**config.mk**
```make
export PLATFORM = asap7
export DESIGN_NAME = cla4_reg
export DESIGN_NICKNAME = d
export VERILOG_FILES = /design/src/rtl/cla_pkg.sv /design/src/rtl/cla4_lookahead.sv /design/src/rtl/cla4_reg.sv
export SDC_FILE = /design/constraint.sdc
export NUM_CORES = 1
export LEC_CHECK = 0
export BUFFER_PORTS_ARGS = -buffer_cell BUFx2_ASAP7_75t_R
export CAP_MARGIN = 5
export CORE_AREA = 2 2 6.1 6.3
export CORNER = TC
export DETAILED_ROUTE_END_ITERATION = 10
export DIE_AREA = 0 0 8.1 8.3
export GPL_TIMING_DRIVEN = 1
export PLACE_DENSITY_LB_ADDON = 0.1
export REMOVE_ABC_BUFFERS = 1
export SYNTH_ARGS = -nofsm -noshare
export SYNTH_HDL_FRONTEND = slang
export SYNTH_SLANG_ARGS = --single-unit
```
**constraint.sdc**
```tcl
# times in ps, capacitances in fF
create_clock -name clk -period 350 [get_ports clk]
set_clock_uncertainty 15 [all_clocks]
set_input_delay 70 -clock clk [delete_from_list [all_inputs] [get_ports clk]]
set_output_delay 70 -clock clk [all_outputs]
set_load 2 [all_outputs]
```
**src/rtl/cla_pkg.sv**
```systemverilog
// Shared types for the carry-lookahead adder family.
package cla_pkg;

  localparam int unsigned CLA_W = 4;

  typedef logic [CLA_W-1:0] cla_nib_t;

  // Group generate/propagate pair, consumed by higher-level lookahead units.
  typedef struct packed {
    logic g;
    logic p;
  } pg_t;

endpackage

```
**src/rtl/cla4_lookahead.sv**
```systemverilog
// Combinational 4-bit lookahead: flat two-level carries plus group G/P.
module cla4_lookahead
  import cla_pkg::*;
(
  input  logic [CLA_W-1:0] p_i,
  input  logic [CLA_W-1:0] g_i,
  input  logic             c0_i,
  output logic [CLA_W-1:0] c_o,   // c_o[k] is carry into bit k+1 (c1..c4)
  output logic             gg_o,
  output logic             gp_o
);

  pg_t grp;

  always_comb begin
    grp   = '0;
    grp.g = g_i[3]
          | (p_i[3] & g_i[2])
          | (p_i[3] & p_i[2] & g_i[1])
          | (p_i[3] & p_i[2] & p_i[1] & g_i[0]);
    grp.p = &p_i;

    c_o    = '0;
    c_o[0] = g_i[0] | (p_i[0] & c0_i);
    c_o[1] = g_i[1] | (p_i[1] & g_i[0]) | (p_i[1] & p_i[0] & c0_i);
    c_o[2] = g_i[2]
           | (p_i[2] & g_i[1])
           | (p_i[2] & p_i[1] & g_i[0])
           | (p_i[2] & p_i[1] & p_i[0] & c0_i);
    c_o[3] = grp.g | (grp.p & c0_i);
  end

  assign gg_o = grp.g;
  assign gp_o = grp.p;

endmodule

```
**src/rtl/cla4_reg.sv**
```systemverilog
// Registered 4-bit carry-lookahead slice with 1-cycle latency.
// Define CLA4_OVF_EN to add the registered signed-overflow output V.
module cla4_reg
  import cla_pkg::*;
#(
  parameter int unsigned WIDTH = 4
) (
  input  logic             clk,
  input  logic             rst_n,
  input  logic             in_valid,
  input  logic [WIDTH-1:0] A,
  input  logic [WIDTH-1:0] B,
  input  logic             in,
  output logic             out_valid,
  output logic [WIDTH-1:0] S,
  output logic             C,
  output logic             G,
`ifdef CLA4_OVF_EN
  output logic             V,
`endif
  output logic             P
);

  if (WIDTH != CLA_W) begin : g_width_check
    $error("cla4_reg: lookahead equations only support WIDTH == 4");
  end

  cla_nib_t p_bits, g_bits, carries, s_d, s_q;
  logic     c_d, g_d, p_d;
  logic     c_q, g_q, p_q, valid_q;

  assign p_bits = A ^ B;
  assign g_bits = A & B;

  cla4_lookahead u_lookahead (
    .p_i  (p_bits),
    .g_i  (g_bits),
    .c0_i (in),
    .c_o  (carries),
    .gg_o (g_d),
    .gp_o (p_d)
  );

  assign s_d = p_bits ^ {carries[2:0], in};
  assign c_d = carries[3];

`ifdef CLA4_OVF_EN
  logic v_d, v_q;
  assign v_d = carries[3] ^ carries[2];

  always_ff @(posedge clk) begin
    if (!rst_n) begin
      v_q <= 1'b0;
    end else if (in_valid) begin
      v_q <= v_d;
    end
  end

  assign V = v_q;
`endif

  always_ff @(posedge clk) begin
    if (!rst_n) begin
      valid_q <= 1'b0;
      s_q     <= '0;
      c_q     <= 1'b0;
      g_q     <= 1'b0;
      p_q     <= 1'b0;
    end else begin
      valid_q <= in_valid;
      if (in_valid) begin
        s_q <= s_d;
        c_q <= c_d;
        g_q <= g_d;
        p_q <= p_d;
      end
    end
  end

  assign out_valid = valid_q;
  assign S         = s_q;
  assign C         = c_q;
  assign G         = g_q;
  assign P         = p_q;

endmodule

```
==> results.ini <==
[clock_tree]
htreeDepth = 1
clk_latency_ps = 37
numCtsBuffers = 3
ctsHoldBuffers = 0
clock-sinks = 8
ctsResizeCount = 0
cts_tree = done
post-cts-setup-buffers = 0
cts_max_path_buffers = 2
ctsRootBufferMaster = BUFx2
clk_pin_slew_ps = 15

[sta]
slew_viol_final = 0
setup_violations = 0
finalSetupTns_ps = 0
rsz0062_at_grt = false
tightest_slew_ps = 40.0
fin_crit_ps = 216
hold_ws_ps = 45.4
maxSlewHeadroom_pct = 87.5
period_share_pct = 61.7
hold_viol = 0
max_freq_mhz = 4630

[drt]
drtIter0Drc = 10
ant_nets = 0
dr.pass1.iters = 4
drc = 0
num_vias = 587
wl_um = 149
wl_per_cell_um = 1.28
viasPerCell = 5.06

[floorplan]
ioPinCount = 20
die-area_um2 = 67.2
die_x_um = 8.10
die_h_um = 8.30
core_um2 = 16.2
initial_core_util_pct = 50.9
num_rows = 15

[layout]
area_growth_pct = 26.9
final_area_um2 = 10.5
fin_cells = 116
final_common_cell = BUFx2
final_nets = 101
finish.utilization_pct = 64.6
num_antenna_cells = 0
final_cell_mix = BUFx2 (22), INVx1 (12), DFFHQNx1 (8)
drive_gt1_share_pct = 51.2

[status]
status = completed

[global_route]
grt_start_max_net_pins = 9
first_global_vias = 573
grt_pass1_wl_um = 246
grt_overflow = 0
grtUsageTotal_pct = 2.91

[pwr]
pwr_density_cell_nw_per_um2 = 6960
ir_worst_vdd_v = 0.00149
p_leak_uw = 0.00778

[hold_path]
min_from = rst_n
hold_path.class = in2reg

[yosys]
synth_warnings = 1
ys_types = 21
synth_area_um2 = 8.24
yosys.area.top_type = DFFHQNx1
synth.yosys.seq_area_share_pct = 28.3
ys_top_cells_by_area = DFFHQNx1 (28%), OA211x2 (9.9%), XOR2x2 (9.7%)
syn_inst = 67
syn_area_per_cell_um2 = 0.123
synth_top_area_share_pct = 28.3
synth_seq_cells = 8

[placement]
place_congestion = 0.484
postPlaceCellArea_um2 = 10.2
port_buffers = 19
dp_hpwl_um = 134
dp.cells = 113

[setup_path]
crit_fanout = 4
crit_arrival_ps = 233
cp-end-kind = register
critPathKind = in2reg
reg2reg_from = S[3]
crit_path_start_kind = primary input
cp.required_ps = 367
critPathLaunch = A[3]

[flow_run]
cap_violations = 0

[final timing paths]
kind,end,slack [ps],cells after the start
max,S[3],134,5
min,P,45,2
max reg2reg,S[3],201,3
min reg2reg,P,59,2
[worst max-delay path: stages]
cell	delay, ps
BUFx2	21
XOR2x2	30
OR4x1	37
OA211x2	37
OA211x2	37
[metal layers]
layer,track usage [%],routed length [um],vias up
M7,0,0,-
M3,5.20,62,39
M4,1.44,20,11
M2,5.13,52,279
M5,2.74,14,0
M6,0,0,0
M1,-,-,258
[Yosys cell counts (all sizes together)]
master and count:
AND2 3, AND3 2, AND4 1, AO21 5, AO31 1, AOI221 1, BUF 3, DFFHQN 8
FA 1, INV 13, MAJ 3, NAND2 5, NAND3 1, NOR2 3, OA21 1, OA211 7
OR3 2, OR4 1, XNOR2 1, XOR2 5
[stage by stage]
stage / power (uW) / worst slack, ps
6_report: 72.8 / 134
5_1_grt: 75.3 / 131
4_1_cts: 73.3 / 134
3_5_place_dp: 56.4 / 95.2
3_3_place_gp: 56.2 / 97.9
2_1_floorplan: 48.1 / 125
[logic make-up after synthesis]
| group | after synthesis | synth area share [%] |
|---|---|---|
| adders and majority gates | 4 | 7.26 |
| AOI/OAI and AO/OA | 15 | 21.8 |
| buffers and inverters | 16 | 10.6 |
| xor gates and xnor gates | 6 | 11.7 |
| and+or+nand+nor | 18 | 20.4 |
| DFF | 8 | 28.3 |
[layout make-up]
cell class | instances | area, um2
fillers | 107 | 5.73
multi-input cells | 43 | 5.03
clock buffers | 3 | 0.219
inverters | 13 | 0.612
flip-flops and latches | 8 | 2.33
well taps | 30 | 0.875
repair buffers | 19 | 1.39
[report_power, final]
part | internal (uW) | leakage (uW) | switching, uW | total (uW)
Clock | 8.75 | 0.000205 | 8.73 | 17.5
Combinational | 12.8 | 0.00577 | 11.9 | 24.7
Sequential | 29.7 | 0.00181 | 0.845 | 30.6
[flip-flops by register name, summed over array words and instances (netlist names)]
register	count
out_valid	1
G	1
C	1
P	1
S	4
(Power assumes the default switching activity.)
